Note: the PDK is modified. The flow below ran on IHP SG13G2 with a modified .lib file, in which the cells' delays, pin capacitances and power were randomly rescaled. The results are therefore not those of the original IHP SG13G2. The other PDK files (.lef, .gds, wire RC) are unchanged.

$ cat src/rtl/lot_pkg.sv
// Shared definitions for the parking lot controller.
//   - det_state_t  : lane detector states. Each state is encoded as the last
//                    sensor code accepted in the 00-01-11-10-00 ring.
//   - gate_state_t : gate FSM states.
//   - AB_*         : 2-bit sensor pair constants {a,b}.
package lot_pkg;

    typedef enum logic [1:0] {
        DET_IDLE = 2'b00,
        DET_A    = 2'b01,
        DET_AB   = 2'b11,
        DET_B    = 2'b10
    } det_state_t;

    typedef enum logic {
        GATE_CLOSED = 1'b0,
        GATE_OPEN   = 1'b1
    } gate_state_t;

    localparam logic [1:0] AB_NONE = 2'b00;
    localparam logic [1:0] AB_A    = 2'b01;
    localparam logic [1:0] AB_BOTH = 2'b11;
    localparam logic [1:0] AB_B    = 2'b10;

endpackage

$ cat src/rtl/lane_detector.sv
// Lane passage detector.
// Follows the sensor sequence 00 -> 01 -> 11 -> 10 -> 00 made by a car
// crossing the sensor pair. Partial or backed-out sequences fall back
// without producing a pass.
// Ports:
//   clk   : clock, rising edge
//   reset : synchronous, active-high
//   ab    : sensor pair {a,b}
//   pass  : combinational one-cycle pulse when a full passage completes
module lane_detector
    import lot_pkg::*;
(
    input  logic       clk,
    input  logic       reset,
    input  logic [1:0] ab,
    output logic       pass
);

    det_state_t state_reg, state_next;

    always_ff @(posedge clk) begin
        if (reset) begin
            state_reg <= DET_IDLE;
        end else begin
            state_reg <= state_next;
        end
    end

    always_comb begin
        state_next = state_reg;
        pass       = 1'b0;
        case (state_reg)
            DET_IDLE: begin
                if (ab == AB_A) state_next = DET_A;
            end
            DET_A: begin
                if (ab == AB_BOTH)      state_next = DET_AB;
                else if (ab == AB_NONE) state_next = DET_IDLE;
            end
            DET_AB: begin
                if (ab == AB_B)      state_next = DET_B;
                else if (ab == AB_A) state_next = DET_A;
            end
            DET_B: begin
                if (ab == AB_NONE) begin
                    state_next = DET_IDLE;
                    pass       = 1'b1;
                end else if (ab == AB_BOTH) begin
                    state_next = DET_AB;
                end else if (ab == AB_A) begin
                    state_next = DET_A;
                end
            end
            default: state_next = DET_IDLE;
        endcase
    end

endmodule

$ cat src/rtl/lot_controller.sv
// Parking lot controller: two lane detectors, two timed gates and an
// occupancy counter with sticky over/underflow error.
// Lane 0 is the entry lane, lane 1 the exit lane.
// Ports:
//   clk      : clock, rising edge
//   reset    : synchronous, active-high
//   ab_in    : entry-lane sensor pair {a,b}
//   ab_out   : exit-lane sensor pair {a,b}
//   req_in   : entry ticket request (level)
//   req_out  : exit ticket request (level)
//   gate_in  : entry gate open command
//   gate_out : exit gate open command
//   count    : current occupancy
//   full     : count == CAPACITY
//   err      : sticky over/underflow attempt flag
module lot_controller
    import lot_pkg::*;
#(
    parameter int CAPACITY   = 16,
    parameter int GATE_TICKS = 8
) (
    input  logic       clk,
    input  logic       reset,
    input  logic [1:0] ab_in,
    input  logic [1:0] ab_out,
    input  logic       req_in,
    input  logic       req_out,
    output logic       gate_in,
    output logic       gate_out,
    output logic [7:0] count,
    output logic       full,
    output logic       err
);

    localparam logic [7:0] CAP_VAL   = 8'(CAPACITY);
    localparam logic [7:0] TICKS_VAL = 8'(GATE_TICKS);

    logic [7:0] count_reg, count_next;
    logic       err_reg, err_next;

    logic [1:0] ab_lane [2];
    logic [1:0] pass_lane;
    logic [1:0] req_lane;
    logic [1:0] can_open;
    logic [1:0] gate_open;

    assign ab_lane[0] = ab_in;
    assign ab_lane[1] = ab_out;
    assign req_lane   = {req_out, req_in};

    // Entry may open only while there is room; exit only while a car is inside.
    assign can_open   = {(count_reg != 8'd0), ~full};

    genvar gi;
    generate
        for (gi = 0; gi < 2; gi++) begin : g_lane
            gate_state_t gate_state_reg, gate_state_next;
            logic [7:0]  timer_reg, timer_next;

            lane_detector u_det (
                .clk   (clk),
                .reset (reset),
                .ab    (ab_lane[gi]),
                .pass  (pass_lane[gi])
            );

            always_ff @(posedge clk) begin
                if (reset) begin
                    gate_state_reg <= GATE_CLOSED;
                    timer_reg      <= 8'd0;
                end else begin
                    gate_state_reg <= gate_state_next;
                    timer_reg      <= timer_next;
                end
            end

            // A held request never reloads an open gate; it only matters
            // once the gate is closed again.
            always_comb begin
                gate_state_next = gate_state_reg;
                timer_next      = timer_reg;
                case (gate_state_reg)
                    GATE_CLOSED: begin
                        if (req_lane[gi] && can_open[gi]) begin
                            gate_state_next = GATE_OPEN;
                            timer_next      = TICKS_VAL;
                        end
                    end
                    GATE_OPEN: begin
                        if (pass_lane[gi] || (timer_reg == 8'd1)) begin
                            gate_state_next = GATE_CLOSED;
                            timer_next      = 8'd0;
                        end else begin
                            timer_next = timer_reg - 8'd1;
                        end
                    end
                    default: begin
                        gate_state_next = GATE_CLOSED;
                        timer_next      = 8'd0;
                    end
                endcase
            end

            assign gate_open[gi] = (gate_state_reg == GATE_OPEN);
        end
    endgenerate

    // Passes are counted whatever the gate state; simultaneous entry and
    // exit cancel out without any boundary check.
    always_comb begin
        count_next = count_reg;
        err_next   = err_reg;
        case (pass_lane)
            2'b01: begin
                if (count_reg == CAP_VAL) err_next = 1'b1;
                else                      count_next = count_reg + 8'd1;
            end
            2'b10: begin
                if (count_reg == 8'd0) err_next = 1'b1;
                else                   count_next = count_reg - 8'd1;
            end
            default: ;
        endcase
    end

    always_ff @(posedge clk) begin
        if (reset) begin
            count_reg <= 8'd0;
            err_reg   <= 1'b0;
        end else begin
            count_reg <= count_next;
            err_reg   <= err_next;
        end
    end

    assign count    = count_reg;
    assign full     = (count_reg == CAP_VAL);
    assign err      = err_reg;
    assign gate_in  = gate_open[0];
    assign gate_out = gate_open[1];

endmodule

$ cat config.mk
export PLATFORM = ihp-sg13g2
export DESIGN_NAME = lot_controller
export DESIGN_NICKNAME = d
export VERILOG_FILES = /design/src/rtl/lot_pkg.sv /design/src/rtl/lane_detector.sv /design/src/rtl/lot_controller.sv
export SDC_FILE = /design/constraint.sdc
export NUM_CORES = 1
export LEC_CHECK = 0
export BUFFER_PORTS_ARGS = -buffer_cell sg13g2_buf_2
export CORE_MARGIN = 24
export CORE_UTILIZATION = 30
export DETAILED_ROUTE_END_ITERATION = 16
export GPL_ROUTABILITY_DRIVEN = 0
export LIB_FILES = /design/modified/sg13g2_stdcell_typ_1p20V_25C.lib
export PLACE_DENSITY = 0.5
export SYNTH_ARGS = -nofsm -noshare
export SYNTH_HDL_FRONTEND = slang
export SYNTH_HIERARCHICAL = 1
export SYNTH_SLANG_ARGS = --single-unit
$ cat constraint.sdc
create_clock -name clk -period 1.8 [get_ports clk]
set_input_delay 0.36 -clock clk [delete_from_list [all_inputs] [get_ports clk]]
set_output_delay 0.36 -clock clk [all_outputs]
set_load 0.1 [all_outputs]
$ cat ihp-sg13g2_excerpts/config.mk
# From ihp-sg13g2/config.mk (excerpt)
# A value set with ?= is a default, which the design's own settings replace.
export DONT_USE_CELLS += \
sg13g2_lgcp_1 \
sg13g2_sighold \
sg13g2_slgcp_1 \
sg13g2_dfrbp_2
export MIN_ROUTING_LAYER    ?= Metal2
export MAX_ROUTING_LAYER    ?= Metal5
$ cat ihp-sg13g2_excerpts/tech.lef
# From ihp-sg13g2/lef/sg13g2_tech.lef (excerpt)
LAYER Metal2
  TYPE ROUTING ;
  DIRECTION VERTICAL ;
  PITCH 0.48 ;
  WIDTH 0.20 ;
END Metal2
LAYER Metal3
  TYPE ROUTING ;
  DIRECTION HORIZONTAL ;
  PITCH 0.42 ;
  WIDTH 0.20 ;
END Metal3
LAYER Metal4
  TYPE ROUTING ;
  DIRECTION VERTICAL ;
  PITCH 0.48 ;
  WIDTH 0.20 ;
END Metal4
LAYER Metal5
  TYPE ROUTING ;
  DIRECTION HORIZONTAL ;
  PITCH 0.42 ;
  WIDTH 0.20 ;
END Metal5
# From ihp-sg13g2/lef/sg13g2_stdcell.lef (excerpt)
SITE CoreSite
  CLASS CORE ;
  SIZE 0.48 BY 3.78 ;
END CoreSite
$ cat ihp-sg13g2_excerpts/setRC.tcl
# From ihp-sg13g2/setRC.tcl (excerpt)
# Resistance in kohm and capacitance in pF, per um of wire. Final timing uses extracted values instead.
set_layer_rc -layer Metal2 -resistance 2.53519E-03 -capacitance 1.69121E-04
set_layer_rc -layer Metal3 -resistance 1.54329E-03 -capacitance 1.82832E-04
set_layer_rc -layer Metal4 -resistance 6.31424E-04 -capacitance 1.66454E-04
set_layer_rc -layer Metal5 -resistance 6.84051E-04 -capacitance 8.57431E-05
set_wire_rc -signal -resistance 2.07259E-03 -capacitance 1.73072E-04
set_wire_rc -clock -resistance 2.48603E-03 -capacitance 1.44812E-04
$ cat ihp-sg13g2_excerpts/modified/cells.lib
/* modified .lib: these are not the original PDK's values */
/* Excerpt of the modified library that the flow read. It holds, for a selection of cell families,
   the type with the most total area after synthesis (run 1). Some cells of the worst setup path
   after layout (run 1) are included. Some of that path's arcs have their delay table, with only the
   index points near the path's slews and loads. The other tables are samples, cut to their first
   index points. Other cells, attributes and tables are omitted. */
/* /design/modified/sg13g2_stdcell_typ_1p20V_25C.lib (modified) */
library (sg13g2_stdcell_typ_1p20V_25C) {
  delay_model : table_lookup;
  capacitive_load_unit (1,pf);
  leakage_power_unit : "1pW";
  time_unit : "1ns";
  voltage_unit : "1V";
  nom_voltage : 1.2;
  power_lut_template (POWER_7x7ds1) {
    variable_1 : input_transition_time;
    variable_2 : total_output_net_capacitance;
  }
  lu_table_template (TIMING_DELAY_7x7ds1) {
    variable_1 : input_net_transition;
    variable_2 : total_output_net_capacitance;
  }
  power_lut_template (passive_POWER_7x1ds1) {
    variable_1 : input_transition_time;
  }
  cell (sg13g2_a21oi_1) {
    area : 9.072;
    cell_leakage_power : 66.3967;
    pin (Y) {
      direction : "output";
      function : "!((A1*A2)+B1)";
      timing () {
        related_pin : "A1";
        timing_sense : negative_unate;
        timing_type : combinational;
        cell_rise (TIMING_DELAY_7x7ds1) {
          index_1 ("0.0186, 0.0966, 0.174");
          index_2 ("0.001, 0.0234");
          values ( \
            "0.0286152, 0.109009", \
            "0.0443152, 0.128809", \
            "0.0529093, 0.145456" \
          );
        }
      }
      internal_power () {
        related_pin : "B1";
        rise_power (POWER_7x7ds1) {
          index_1 ("0.0186, 0.0966, 0.174");
          index_2 ("0.001, 0.0234, 0.039");
          values ( \
            "0.00438751, 0.00526291, 0.00518216", \
            "0.00427122, 0.00477602, 0.00486999", \
            "0.0045725, 0.00462625, 0.00474267" \
          );
        }
      }
    }
    pin (A1) {
      direction : "input";
      capacitance : 0.00316462;
      rise_capacitance : 0.00313522;
      fall_capacitance : 0.00319402;
    }
    pin (A2) {
      direction : "input";
      capacitance : 0.00320196;
      rise_capacitance : 0.00325061;
      fall_capacitance : 0.00315332;
    }
    pin (B1) {
      direction : "input";
      capacitance : 0.0030222;
      rise_capacitance : 0.00309624;
      fall_capacitance : 0.00294818;
    }
  }
  cell (sg13g2_and2_1) {
    area : 9.072;
    cell_leakage_power : 123.849;
    pin (X) {
      direction : "output";
      function : "(A*B)";
      timing () {
        related_pin : "A";
        timing_sense : positive_unate;
        timing_type : combinational;
        cell_rise (TIMING_DELAY_7x7ds1) {
          index_1 ("0.0186, 0.0966");
          index_2 ("0.001, 0.0234");
          values ( \
            "0.0397785, 0.0810492", \
            "0.0590923, 0.100947" \
          );
        }
      }
    }
    pin (A) {
      direction : "input";
      capacitance : 0.0029748;
      rise_capacitance : 0.00297691;
      fall_capacitance : 0.00297267;
    }
    pin (B) {
      direction : "input";
      capacitance : 0.00296726;
      rise_capacitance : 0.00302971;
      fall_capacitance : 0.00290481;
    }
  }
  cell (sg13g2_buf_2) {
    area : 9.072;
    pin (X) {
      direction : "output";
      function : "A";
      timing () {
        related_pin : "A";
        timing_sense : positive_unate;
        timing_type : combinational;
        cell_rise (TIMING_DELAY_7x7ds1) {
          index_1 ("0.0186, 0.0966");
          index_2 ("0.078, 0.1296, 0.216");
          values ( \
            "0.0968812, 0.137893, 0.20652", \
            "0.118811, 0.159794, 0.228288" \
          );
        }
      }
    }
    pin (A) {
      direction : "input";
      capacitance : 0.00261926;
      rise_capacitance : 0.002663;
      fall_capacitance : 0.00257552;
    }
  }
  cell (sg13g2_buf_8) {
    area : 23.5872;
    cell_leakage_power : 664.982;
    pin (X) {
      direction : "output";
      function : "A";
    }
    pin (A) {
      direction : "input";
      capacitance : 0.00856578;
      rise_capacitance : 0.00870885;
      fall_capacitance : 0.00842272;
    }
  }
  cell (sg13g2_dfrbpq_1) {
    area : 48.9888;
    cell_leakage_power : 270.573;
    pin (Q) {
      direction : "output";
      function : "IQ";
      timing () {
        related_pin : "CLK";
        timing_sense : non_unate;
        timing_type : rising_edge;
        cell_fall (TIMING_DELAY_7x7ds1) {
          index_1 ("0.0186, 0.0966");
          index_2 ("0.0234, 0.039");
          values ( \
            "0.140109, 0.1633", \
            "0.165392, 0.188674" \
          );
        }
      }
    }
    pin (CLK) {
      direction : "input";
      capacitance : 0.00249271;
      rise_capacitance : 0.00267242;
      fall_capacitance : 0.00228306;
      internal_power () {
        rise_power (passive_POWER_7x1ds1) {
          index_1 ("0.0186, 0.0966");
          values ( \
            "0.0144713, 0.0139653" \
          );
        }
      }
    }
    pin (D) {
      direction : "input";
      capacitance : 0.00127766;
      rise_capacitance : 0.00126858;
      fall_capacitance : 0.00128675;
    }
    pin (RESET_B) {
      direction : "input";
      capacitance : 0.00457799;
      rise_capacitance : 0.00458693;
      fall_capacitance : 0.00457054;
    }
    ff (IQ,IQN) {
      clear : "RESET_B'";
      clocked_on : "CLK";
      next_state : "D";
    }
  }
  cell (sg13g2_inv_1) {
    area : 5.4432;
    cell_leakage_power : 60.4831;
    pin (Y) {
      direction : "output";
      function : "!(A)";
      timing () {
        related_pin : "A";
        timing_sense : negative_unate;
        timing_type : combinational;
        cell_rise (TIMING_DELAY_7x7ds1) {
          index_1 ("0.0966, 0.174, 0.3294");
          index_2 ("0.001, 0.0234, 0.039");
          values ( \
            "0.0266884, 0.0853439, 0.115469", \
            "0.0331377, 0.10789, 0.141529", \
            "0.0411715, 0.142768, 0.185197" \
          );
        }
      }
    }
    pin (A) {
      direction : "input";
      capacitance : 0.00309685;
      rise_capacitance : 0.00315274;
      fall_capacitance : 0.00304097;
    }
  }
  cell (sg13g2_mux2_1) {
    area : 18.144;
    cell_leakage_power : 133.023;
    pin (X) {
      direction : "output";
      function : "(!S*A0)+(S*A1)";
      timing () {
        related_pin : "A0";
        timing_sense : positive_unate;
        timing_type : combinational;
        cell_rise (TIMING_DELAY_7x7ds1) {
          index_1 ("0.0186, 0.0966");
          index_2 ("0.001, 0.0234, 0.039");
          values ( \
            "0.0412141, 0.0780547, 0.101211", \
            "0.0597405, 0.0967547, 0.119962" \
          );
        }
      }
    }
    pin (A0) {
      direction : "input";
      capacitance : 0.00261372;
      rise_capacitance : 0.00265363;
      fall_capacitance : 0.0025738;
    }
    pin (A1) {
      direction : "input";
      capacitance : 0.00271153;
      rise_capacitance : 0.00275129;
      fall_capacitance : 0.00267178;
    }
    pin (S) {
      direction : "input";
      capacitance : 0.00474729;
      rise_capacitance : 0.00479079;
      fall_capacitance : 0.00470379;
    }
  }
  cell (sg13g2_nand2_1) {
    area : 7.2576;
    cell_leakage_power : 48.7474;
    pin (Y) {
      direction : "output";
      function : "!(A*B)";
    }
    pin (A) {
      direction : "input";
      capacitance : 0.00259734;
      rise_capacitance : 0.00263488;
      fall_capacitance : 0.0025598;
    }
    pin (B) {
      direction : "input";
      capacitance : 0.00268031;
      rise_capacitance : 0.00278643;
      fall_capacitance : 0.00257418;
    }
  }
  cell (sg13g2_nand4_1) {
    area : 10.8864;
    pin (Y) {
      direction : "output";
      function : "!(A*B*C*D)";
      timing () {
        related_pin : "C";
        timing_sense : negative_unate;
        timing_type : combinational;
        cell_fall (TIMING_DELAY_7x7ds1) {
          index_1 ("0.0966, 0.174");
          index_2 ("0.001, 0.0234");
          values ( \
            "0.057662, 0.157906", \
            "0.0675197, 0.172244" \
          );
        }
      }
    }
    pin (A) {
      direction : "input";
      capacitance : 0.00258393;
      rise_capacitance : 0.00261222;
      fall_capacitance : 0.00255562;
    }
    pin (B) {
      direction : "input";
      capacitance : 0.00270931;
      rise_capacitance : 0.00279628;
      fall_capacitance : 0.00262232;
    }
    pin (C) {
      direction : "input";
      capacitance : 0.00272616;
      rise_capacitance : 0.00282458;
      fall_capacitance : 0.00262775;
    }
    pin (D) {
      direction : "input";
      capacitance : 0.00269941;
      rise_capacitance : 0.00280914;
      fall_capacitance : 0.00258968;
    }
  }
  cell (sg13g2_nor2_1) {
    area : 7.2576;
    cell_leakage_power : 75.4604;
    pin (Y) {
      direction : "output";
      function : "!(A+B)";
    }
    pin (A) {
      direction : "input";
      capacitance : 0.00346638;
      rise_capacitance : 0.00343389;
      fall_capacitance : 0.00349887;
    }
    pin (B) {
      direction : "input";
      capacitance : 0.00332773;
      rise_capacitance : 0.00341176;
      fall_capacitance : 0.00324369;
    }
  }
  cell (sg13g2_nor4_2) {
    area : 21.7728;
    pin (Y) {
      direction : "output";
      function : "!(A+B+C+D)";
      timing () {
        related_pin : "C";
        timing_sense : negative_unate;
        timing_type : combinational;
        cell_rise (TIMING_DELAY_7x7ds1) {
          index_1 ("0.0186, 0.0966");
          index_2 ("0.001, 0.0468");
          values ( \
            "0.0585533, 0.234564", \
            "0.0737056, 0.251283" \
          );
        }
      }
    }
    pin (A) {
      direction : "input";
      capacitance : 0.00656512;
      rise_capacitance : 0.00648928;
      fall_capacitance : 0.00664096;
    }
    pin (B) {
      direction : "input";
      capacitance : 0.00651756;
      rise_capacitance : 0.00649778;
      fall_capacitance : 0.00653733;
    }
    pin (C) {
      direction : "input";
      capacitance : 0.00646615;
      rise_capacitance : 0.00649817;
      fall_capacitance : 0.00643413;
    }
    pin (D) {
      direction : "input";
      capacitance : 0.00630873;
      rise_capacitance : 0.0065193;
      fall_capacitance : 0.00609816;
    }
  }
  cell (sg13g2_o21ai_1) {
    area : 9.072;
    cell_leakage_power : 132.972;
    pin (Y) {
      direction : "output";
      function : "!((A1+A2)*B1)";
      timing () {
        related_pin : "A1";
        timing_sense : negative_unate;
        timing_type : combinational;
        cell_rise (TIMING_DELAY_7x7ds1) {
          index_1 ("0.0186, 0.0966, 0.174");
          index_2 ("0.001, 0.0234");
          values ( \
            "0.046789, 0.156539", \
            "0.0667438, 0.179222", \
            "0.0797188, 0.198635" \
          );
        }
      }
      internal_power () {
        related_pin : "B1";
        rise_power (POWER_7x7ds1) {
          index_1 ("0.0186, 0.0966, 0.174");
          index_2 ("0.001, 0.0234");
          values ( \
            "0.00252016, 0.0032844", \
            "0.00229194, 0.00293317", \
            "0.00251259, 0.00271791" \
          );
        }
      }
    }
    pin (A1) {
      direction : "input";
      capacitance : 0.00394471;
      rise_capacitance : 0.00405309;
      fall_capacitance : 0.00383634;
    }
    pin (A2) {
      direction : "input";
      capacitance : 0.0039085;
      rise_capacitance : 0.00412722;
      fall_capacitance : 0.00368978;
    }
    pin (B1) {
      direction : "input";
      capacitance : 0.00375527;
      rise_capacitance : 0.00386056;
      fall_capacitance : 0.00364998;
    }
  }
  cell (sg13g2_or3_2) {
    area : 14.5152;
    cell_leakage_power : 151.643;
    pin (X) {
      direction : "output";
      function : "(A+B+C)";
      timing () {
        related_pin : "A";
        timing_sense : positive_unate;
        timing_type : combinational;
        cell_rise (TIMING_DELAY_7x7ds1) {
          index_1 ("0.0186, 0.0966, 0.174");
          index_2 ("0.001, 0.0468, 0.078");
          values ( \
            "0.0603196, 0.119982, 0.155563", \
            "0.0957785, 0.156013, 0.191491", \
            "0.121183, 0.183061, 0.218436" \
          );
        }
      }
    }
    pin (A) {
      direction : "input";
      capacitance : 0.00224955;
      rise_capacitance : 0.00225676;
      fall_capacitance : 0.00224233;
    }
    pin (B) {
      direction : "input";
      capacitance : 0.00219374;
      rise_capacitance : 0.00222401;
      fall_capacitance : 0.00216347;
    }
    pin (C) {
      direction : "input";
      capacitance : 0.00208514;
      rise_capacitance : 0.00217065;
      fall_capacitance : 0.00199963;
    }
  }
  cell (sg13g2_tiehi) {
    area : 7.2576;
    cell_leakage_power : 39.4849;
    pin (L_HI) {
      direction : "output";
      function : "1";
    }
  }
  cell (sg13g2_xor2_1) {
    area : 14.5152;
    cell_leakage_power : 112.738;
    pin (X) {
      direction : "output";
      function : "(A^B)";
      timing () {
        related_pin : "A";
        timing_sense : non_unate;
        timing_type : combinational;
        cell_rise (TIMING_DELAY_7x7ds1) {
          index_1 ("0.0186, 0.0966");
          index_2 ("0.001, 0.0234, 0.039");
          values ( \
            "0.0563772, 0.18304, 0.269792", \
            "0.083846, 0.214816, 0.30185" \
          );
        }
      }
    }
    pin (A) {
      direction : "input";
      capacitance : 0.00672197;
      rise_capacitance : 0.00680197;
      fall_capacitance : 0.00664195;
    }
    pin (B) {
      direction : "input";
      capacitance : 0.00600866;
      rise_capacitance : 0.00610362;
      fall_capacitance : 0.00591371;
    }
  }
}
(results with the modified .lib)
# Cells and area after synthesis (run 1), for the excerpt's cell types
[synth_cell_usage]
columns = ["cell_type", "count", "total_area_um2"]
rows = [
  ["dfrbpq_1", 31, 1518.7],
  ["a21oi_1", 27, 244.9],
  ["o21ai_1", 25, 226.8],
  ["nor2_1", 18, 130.6],
  ["inv_1", 17, 92.5],
  ["or3_2", 6, 87.1],
  ["nand2_1", 9, 65.3],
  ["mux2_1", 3, 54.4],
  ["buf_8", 2, 47.2],
  ["and2_1", 5, 45.4],
  ["nor4_2", 2, 43.5],
  ["nand4_1", 3, 32.7],
  ["xor2_1", 2, 29.0],
  ["tiehi", 3, 21.8],
  ["types not in the excerpt (18)", 63, 691.0],
  ["all cells", 216, 3331.0],
]

# Slew, load and delay along the final worst setup path (run 1)
# Extracted parasitics: loads include the wires, and delays are computed at the effective capacitance, not at the whole load.
[layout_path_start]
path_type = "register to output"
launch_clock_arrival_ns = 0.1183
[layout_arcs]
columns = ["cell_type", "pins", "edge_in_out", "wire_delay_in_ns", "input_transition_ns", "fanout", "load_pF", "arc_delay_ns", "t_out_ns"]
rows = [
  ["dfrbpq_1", "CLK -> Q", "rise -> fall", 0.0000, 0.0226, 7, 0.0361, 0.1598, 0.2780],
  ["nor4_2", "C -> Y", "fall -> rise", 0.0008, 0.0777, 6, 0.0246, 0.1613, 0.4402],
  ["nand4_1", "C -> Y", "rise -> fall", 0.0005, 0.1651, 4, 0.0224, 0.1657, 0.6064],
  ["inv_1", "A -> Y", "fall -> rise", 0.0002, 0.1514, 1, 0.0031, 0.0380, 0.6446],
  ["buf_2", "A -> X", "rise -> rise", 0.0000, 0.0299, 1, 0.1037, 0.1193, 0.7640],
]
[layout_path_end]
arrival_time_ns = 0.7656
t_required_ns = 1.4400
path_slack_ns = 0.6744

(results with the modified .lib)
==> results of run 1 <==
[cells in the final DEF (no fill, tap or decap), types with 3 or more instances in the layout]
cell,netlist,final
mux2_1,3,3
buf_1,2,8
nand4_1,3,3
tiehi,3,31
buf_4,0,9
nand2_1,9,9
and2_1,5,5
dfrbpq_1,31,31
nor3_1,9,9
a21oi_1,27,27
a22oi_1,7,7
or3_2,6,6
nand3_1,5,5
nor2b_1,11,11
o21ai_1,25,25
nor4_1,8,8
buf_2,0,20
nand2b_1,6,6
nor2_1,18,18
inv_1,17,17
[metrics by stage]
step | setup slack, ns | power [mW] | std cells
CTS | 0.6651 | 1.936 | 276
global placement | 0.6195 | 1.413 | 266
finish | 0.6744 | 1.918 | 276
global route | 0.5959 | 1.987 | 276
detailed placement | 0.5895 | 1.414 | 266
floorplan | 0.5826 | 1.380 | 244
[tightest hold or removal path, cell delays in order, from the launching register on]
cell and delay (ns):
dfrbpq_1 0.11, inv_1 0.02, a21oi_1 0.03
[power breakdown]
part / switching (mW) / internal (mW)
Combinational: 0.0677 / 0.0609
Sequential: 0.0159 / 1.26
Clock: 0.162 / 0.349
Total: 0.245 / 1.67
[cell families (layout without fill, tap and decap cells)]
logic type	count (synthesis)	count (layout)	share of synthesized area (%)
AND/OR/NAND/NOR	92	92	27.13
AO/OA/AOI/OAI	62	62	17.69
flip-flops	31	31	45.59
buffers and inverters	22	54	5.992
other	3	31	0.6536
XOR/XNOR	3	3	1.307
multiplexers	3	3	1.634
[layout make-up]
class / count / area, µm²
Multi-Input combinational cell: 160 / 1591
Sequential cell: 31 / 1519
Fill cell: 716 / 6931
Tie cell: 31 / 225.0
Inverter: 17 / 92.53
Clock buffer: 10 / 139.7
Timing Repair Buffer: 27 / 230.4
[final timing paths]
check           start  endpoint  slack [ns]
max          count[2]      full        0.67
min               err       err        0.18
max reg2reg  count[2]  count[0]        0.80
min reg2reg       err       err        0.18
[metal layers]
metal	global-route usage (%)	part of all wire, %
Metal3	5.710	45
Metal2	9.089	54
Metal4	0	1.3
Metal5	0	0
==> flow_metrics.py, run 1 <==
metrics = {
    "clock_tree": {
        "insertion_delay_ns": 0.12,
        "cts_setup_buffers": 0,
        "path_clk_slew_ns": 0.02,
        "h-tree-depth": 3,
        "cts_hold_buf": 0,
        "post_cts_resized": 0,
        "cts_root_buf": "buf_4",
        "cts.sinks": 31,
        "max-clock-path-buffers": 2,
        "cts_tree": "built",
        "cts_buffers": 9,
    },
    "setup_path": {
        "cp-end-kind": "output pin",
        "path_delay_family": "simple AND/OR/NAND/NOR gates",
        "path_cells": "nor4_2 -> nand4_1 -> inv_1 -> buf_2",
        "max_stage_delay_ns": 0.17,
        "path_depth": 4,
        "worstPathArrival_ns": 0.77,
        "crit_type": "reg2out",
        "cp_max_fo": 7,
        "cp_slowest_cell": "nand4_1",
        "crit_buf_inv": 2,
        "reg2regPathDepth": 6,
        "cp.required_ns": 1.44,
        "start_kind": "flip-flop",
    },
    "timing": {
        "max_freq_mhz": 888.4,
        "fin_crit_sh_pct": 62.53,
        "maxSlewHeadroom_pct": 90.66,
        "hold_slack_ns": 0.1829,
        "setup-tns-final_ns": 0,
        "rsz0062_at_grt": "false",
        "setup-violations-final": 0,
        "timing.final.crit_period_ns": 1.126,
        "drv_fanout": 0,
        "worstMarginPinSlew_ns": 0.2342,
        "hold_viol": 0,
        "finalMaxSlewViolations": 0,
        "skew_ns": 0.004075,
    },
    "synthesis": {
        "synth.avg_cell_area_um2": 15.42,
        "synth_commonest_cells": "dfrbpq_1, a21oi_1, o21ai_1, nor2_1, inv_1",
        "synth_warnings": 5,
        "yosys-top-cells-area": "dfrbpq_1, a21oi_1, o21ai_1",
        "mappedNetlistArea_mm2": 0.003331,
        "ys_ff_latch": 31,
        "syn-instance-count": 216,
        "synthFlopType": "dfrbpq_1",
        "yosysTopAreaCell": "dfrbpq_1",
        "synthDistinctLibCells": 32,
        "yosysMostFrequentCell": "dfrbpq_1",
        "ys_seq_area_share_pct": 45.59,
        "synth_top_cell_area_share_pct": 45.59,
    },
    "drt": {
        "wl_um": 5785,
        "firstDrtPassIters": 4,
        "wire_per_inst_um": 20.96,
        "drc": 0,
        "wl_metal4_um": 73,
        "initialDrtViolationCount": 154,
        "wl_metal2_um": 3125,
        "ant_nets": 0,
        "vias": 1620,
        "via_per_inst": 5.870,
        "wl_metal3_um": 2587,
    },
    "finish": {
        "nets": 285,
        "synthToLayoutAreaGrowth_pct": 14.00,
        "largest_reg_flops": 16,
        "final_area_mm2": 0.003798,
        "diodes": 0,
        "drive_gt1_share_pct": 15.22,
        "utilization_pct": 35.40,
    },
    "pwr": {
        "power-per-cell-area_mw_per_mm2": 505.1,
        "p_leak_nw": 302.9,
        "ir_worst_vdd_mv": 2.336,
    },
    "job": {
        "max-cap-violations": 0,
    },
    "global_routing": {
        "grt_overflow": 0,
        "grt_pass1_wl_um": 9511,
        "grt_max_degree": 9,
        "antenna_found_initial": 0,
        "first_global_vias": 1633,
        "grtUsageTotal_pct": 3.607,
    },
    "worst_hold_path": {
        "hold_depth": 2,
        "hp-class": "reg2reg",
    },
    "outcome": {
        "outcome": "completed",
    },
    "floorplanning": {
        "start_util_pct": 31.05,
        "die_w_um": 153.4,
        "std_cell_rows": 27,
        "ioPinCount": 20,
        "die_area_mm2": 0.02352,
        "taps": 0,
        "fp.dieH_um": 153.4,
        "core_area_mm2": 0.01073,
    },
    "placed_design": {
        "io_buffers": 19,
        "place_area_mm2": 0.003658,
        "place_hpwl_um": 4384,
    },
}
Power figures use the tool's default switching activity.
==> inputs of run 2 (changes only) <==
- PLACE_DENSITY: 0.5 -> 0.52
- clock period: 1.8 -> 0.9 ns (I/O delays scaled with it)
(results with the modified .lib)
==> flow_metrics.py, run 2 (synthesis results as in run 1) <==
metrics = {
    "clock_tree": {
        "post_cts_resized": 0,
        "cts_setup_buffers": 0,
        "cts_hold_buf": 0,
        "insertion_delay_ns": 0.12,
        "cts_root_buf": "buf_4",
        "cts_tree": "built",
        "h-tree-depth": 3,
        "cts_buffers": 9,
        "cts.sinks": 31,
        "path_clk_slew_ns": 0.02,
        "max-clock-path-buffers": 2,
    },
    "finish": {
        "nets": 292,
        "diodes": 0,
        "mostFrequentLayoutCells": "tiehi, a21oi_1, dfrbpq_1",
        "final_common_cell": "tiehi",
        "drive_gt1_share_pct": 17.65,
        "largest_reg_flops": 16,
        "synthToLayoutAreaGrowth_pct": 17.76,
    },
    "timing": {
        "setup-violations-final": 0,
        "worstMarginPinSlew_ns": 0.2215,
        "setup_ws_ns": 0.08019,
        "hold_viol": 0,
        "skew_ns": 0.004664,
        "fin_crit_sh_pct": 91.09,
        "finalMaxSlewViolations": 0,
        "maxSlewHeadroom_pct": 91.17,
        "drv_fanout": 0,
        "timing.final.crit_period_ns": 0.8198,
        "rsz0062_at_grt": "false",
        "max_freq_mhz": 1220,
        "setup-tns-final_ns": 0,
    },
    "setup_path": {
        "start_kind": "flip-flop",
        "cp-end-kind": "output pin",
        "cp_slowest_cell": "dfrbpq_2",
        "reg2reg_from": "g_lane[0].u_det/state_reg[1]",
        "path_cells": "nor4_2 -> nand4_1 -> buf_1 -> inv_2 -> buf_2",
        "startpoint": "count[1]",
        "max_stage_delay_ns": 0.14,
        "crit_type": "reg2out",
        "cp.required_ns": 0.72,
        "cp_max_fo": 6,
        "worstPathArrival_ns": 0.64,
    },
    "global_routing": {
        "first_global_vias": 1609,
        "grt_overflow": 0,
        "grt_pass1_wl_um": 9748,
        "grt_max_degree": 9,
        "antenna_found_initial": 0,
        "grtUsageTotal_pct": 3.699,
    },
    "worst_hold_path": {
        "hp-class": "in2reg",
        "hold_start": "reset",
    },
    "drt": {
        "ant_nets": 0,
        "firstDrtPassIters": 4,
        "wl_um": 5878,
        "wire_per_inst_um": 20.34,
        "drc": 0,
        "vias": 1598,
        "via_per_inst": 5.529,
        "initialDrtViolationCount": 86,
    },
    "outcome": {
        "outcome": "completed",
    },
    "pwr": {
        "ir_worst_vdd_mv": 6.093,
        "p_leak_nw": 297.6,
        "power-per-cell-area_mw_per_mm2": 1020,
    },
    "floorplanning": {
        "die_area_mm2": 0.02352,
        "taps": 0,
        "ioPinCount": 20,
        "die_w_um": 153.4,
        "fp.dieH_um": 153.4,
        "core_area_mm2": 0.01073,
        "std_cell_rows": 27,
        "start_util_pct": 31.05,
    },
    "placed_design": {
        "place_hpwl_um": 4484,
        "place_ws_ns": 0.02963,
        "io_buffers": 19,
    },
    "job": {
        "max-cap-violations": 0,
    },
}
==> run 2: critical path, delay by kind of cell, from the launching register on <==
family | cells | cell delay [ns]
buffers and inverters | 3 | 0.20
DFF | 1 | 0.14
and+or+nand+nor | 2 | 0.18
==> run 2: routing by layer <==
metal | wire length [µm] | track usage (%)
Metal5 | 0 | 0
Metal4 | 64 | 0
Metal3 | 2536 | 5.977
Metal2 | 3277 | 9.166
==> run 2: final cells by class <==
class,count,area (µm²)
tie cells,31,225.0
repair buffers,34,292.1
inverters,17,94.35
clock buffers,16,183.3
flip-flops and latches,31,1526
multi-input cells,160,1602
fillers,723,6806
==> run 2: stage by stage <==
| stage | area [µm²] | hold WS [ns] | util, % | total power [mW] | std cells |
|---|---|---|---|---|---|
| CTS | 3923 | 0.1502 | 36.56 | 4.044 | 289 |
| detailed placement | 3739 | 0.1817 | 34.86 | 2.834 | 273 |
| global route | 3923 | 0.1486 | 36.56 | 4.155 | 289 |
| global placement | 3739 | 0.1790 | 34.86 | 2.832 | 273 |
| finish | 3923 | 0.1567 | 36.56 | 4.001 | 289 |
| floorplan | 3554 | 0.1777 | - | 2.762 | 244 |
==> run 2: where the power goes <==
part | internal (mW) | switching [mW]
combinational | 0.126 | 0.137
sequential | 2.53 | 0.0327
clock | 0.835 | 0.345
total | 3.49 | 0.515
==> run 2: path summary, 6_finish.rpt <==
check / end / slack (ns) / cells after the start
setup / recovery: full / 0.08 / 5
hold reg to reg: err / 0.18 / 2
setup reg to reg: count[3] / 0.08 / 7
hold / removal: count[1] / 0.16 / 2
==> inputs of run 3 (changes only) <==
- CORE_ASPECT_RATIO: not set -> 0.6
- SYNTH_HIERARCHICAL: 1 -> not set
(results with the modified .lib)
==> flow_metrics.py, run 3 <==
metrics = {
    "finish": {
        "drive_gt1_share_pct": 16.78,
        "nets": 301,
        "regArea_mm2": 0.001528,
        "diodes": 0,
        "final_area_mm2": 0.004126,
        "synthToLayoutAreaGrowth_pct": 23.65,
        "utilization_pct": 40.18,
        "multi_input_area_mm2": 0.001651,
        "mostFrequentLayoutCells": "nor2_1, tiehi, buf_1",
        "fillers": 658,
        "fin_cells": 298,
        "largest_reg_flops": 16,
    },
    "synthesis": {
        "ys_seq_area_share_pct": 45.52,
        "synthXorXnorAreaFrac_pct": 4.785,
        "yosysMostFrequentCell": "nor2_1",
        "synth_warnings": 1,
        "synthDistinctLibCells": 35,
        "syn-instance-count": 214,
        "ys_ff_latch": 31,
        "synth_comb_area_leader": "simple AND/OR/NAND/NOR gates",
        "synth-simple-area-share_pct": 26.86,
        "synthFlopType": "dfrbpq_1",
        "synth_mux_area_share_pct": 3.263,
        "synth_commonest_cells": "nor2_1, dfrbpq_1, a21oi_1, o21ai_1, inv_1",
        "mappedNetlistArea_mm2": 0.003337,
        "synth.avg_cell_area_um2": 15.59,
        "yosys-top-cells-area": "dfrbpq_1, nor2_1, a21oi_1",
        "synth_top_cell_area_share_pct": 45.52,
        "yosysTopAreaCell": "dfrbpq_1",
        "synth_compound_area_share_pct": 13.92,
    },
    "global_routing": {
        "grtUsageTotal_pct": 3.657,
        "first_global_vias": 1664,
        "grt-busiest-layer": "Metal3",
        "grt_pass1_wl_um": 9763,
        "grt_overflow": 0,
        "grt_max_degree": 9,
        "grt_use_metal2_pct": 6.886,
        "use_metal4_pct": 0,
        "antenna_found_initial": 0,
        "grt_util_metal3_pct": 7.606,
    },
    "clock_tree": {
        "cts_buffers": 9,
        "cts_tree": "built",
        "cts.sinks": 31,
        "path_clk_slew_ns": 0.02,
        "max-clock-path-buffers": 2,
        "cts_root_buf": "buf_4",
        "h-tree-depth": 3,
        "insertion_delay_ns": 0.12,
    },
    "setup_path": {
        "cp_max_fo": 2,
        "path_delay_family": "simple AND/OR/NAND/NOR gates",
        "crit_type": "reg2out",
        "cp_slowest_cell": "or4_2",
        "worstPathArrival_ns": 0.72,
        "crit_buf_inv": 3,
        "start_kind": "flip-flop",
        "path_cells": "or4_2 -> or4_1 -> buf_2 -> inv_4 -> buf_16",
        "max_stage_delay_ns": 0.21,
        "cp.required_ns": 0.72,
        "cp-end-kind": "output pin",
    },
    "timing": {
        "hold_slack_ns": 0.1432,
        "finalMaxSlewViolations": 0,
        "skew_ns": 0.004453,
        "hold_viol": 0,
        "max_freq_mhz": 1116,
        "worstMarginPinSlew_ns": 0.1540,
        "timing.final.crit_period_ns": 0.8959,
        "setup-tns-final_ns": 0,
        "setup-violations-final": 0,
        "maxSlewHeadroom_pct": 93.86,
        "setup_ws_ns": 0.004081,
        "drv_fanout": 0,
        "rsz0062_at_grt": "true",
        "fin_crit_sh_pct": 99.55,
    },
    "placed_design": {
        "placed_cells": 277,
        "place_ws_ns": 0.01527,
        "io_buffers": 19,
        "place_hpwl_um": 4691,
        "place_area_mm2": 0.003863,
    },
    "pwr": {
        "p_leak_nw": 275.6,
        "ir_worst_vdd_mv": 7.311,
        "design_power_total_mw": 4.062,
        "power-per-cell-area_mw_per_mm2": 984.5,
    },
    "drt": {
        "via_per_inst": 5.443,
        "firstDrtPassIters": 4,
        "ant_nets": 0,
        "vias": 1622,
        "initialDrtViolationCount": 74,
        "drc": 0,
        "wl_metal3_um": 3389,
        "wl_um": 6065,
        "wire_per_inst_um": 20.35,
        "wl_metal2_um": 2636,
        "wl_metal4_um": 39,
    },
    "floorplanning": {
        "start_util_pct": 32.49,
        "std_cell_rows": 20,
        "fp.dieH_um": 129.7,
        "die_w_um": 184.2,
        "taps": 0,
        "ioPinCount": 20,
        "core_area_mm2": 0.01027,
        "die_area_mm2": 0.02388,
    },
    "outcome": {
        "outcome": "completed",
    },
    "job": {
        "max-cap-violations": 0,
    },
    "worst_hold_path": {
        "hp-class": "in2reg",
    },
}
==> run 3: cell types whose count changed in the layout (fill, tap and decap cells not counted), moves of 4 or more <==
cell and change:
nor2_1 +13, buf_1 +10, o21ai_1 -10, xnor2_1 +6, a21oi_1 -5, nand2b_1 -5, or3_2 -5, a22oi_1 -4
and2_1 -4, nand4_1 +4, nor3_1 -4, nor4_1 -4, or3_1 +4
==> run 3: cell families (layout without fill, tap and decap cells) <==
| family | count (synthesis) | in the layout |
|---|---|---|
| other | 1 | 31 |
| AND/OR/NAND/NOR | 96 | 96 |
| multiplexers | 6 | 6 |
| buffers and inverters | 22 | 76 |
| flip-flops | 31 | 31 |
| XOR/XNOR | 11 | 11 |
| AO/OA/AOI/OAI | 47 | 47 |
==> run 3: per-layer routing <==
layer | part of all wire [%] | vias up
Metal5 | 0 | -
Metal4 | 0.64 | 0
Metal3 | 56 | 14
Metal2 | 43 | 705
Metal1 | - | 903
==> run 3: final timing paths <==
path         startpoint                      endpoint  slack, ns  cells after the start
max reg2reg    count[3]                      count[4]       0.04                      9
min               reset  g_lane[0].u_det.state_reg[0]       0.14                      2
max            count[3]                          full      0.004                      5
min reg2reg         err                           err       0.18                      2
==> run 3: area by class of cell <==
type / instances / area share [%]
clock buffer: 16 / 4.441
multi-input combinational: 160 / 40.02
inverter: 14 / 1.979
timing repair buffer: 46 / 11.08
sequential: 31 / 37.03
tie: 31 / 5.453
==> run 3: timing repair <==
item,in CTS,in global routing
gates resized for setup,3,0
setup buffers,3,2
hold buffers,0,0
pin swaps,2,2
setup endpoints to repair,1,14
==> run 3: power breakdown <==
group / internal, mW / switching [mW]
combinational: 0.159 / 0.148
sequential: 2.54 / 0.0326
clock: 0.835 / 0.351
total: 3.53 / 0.531
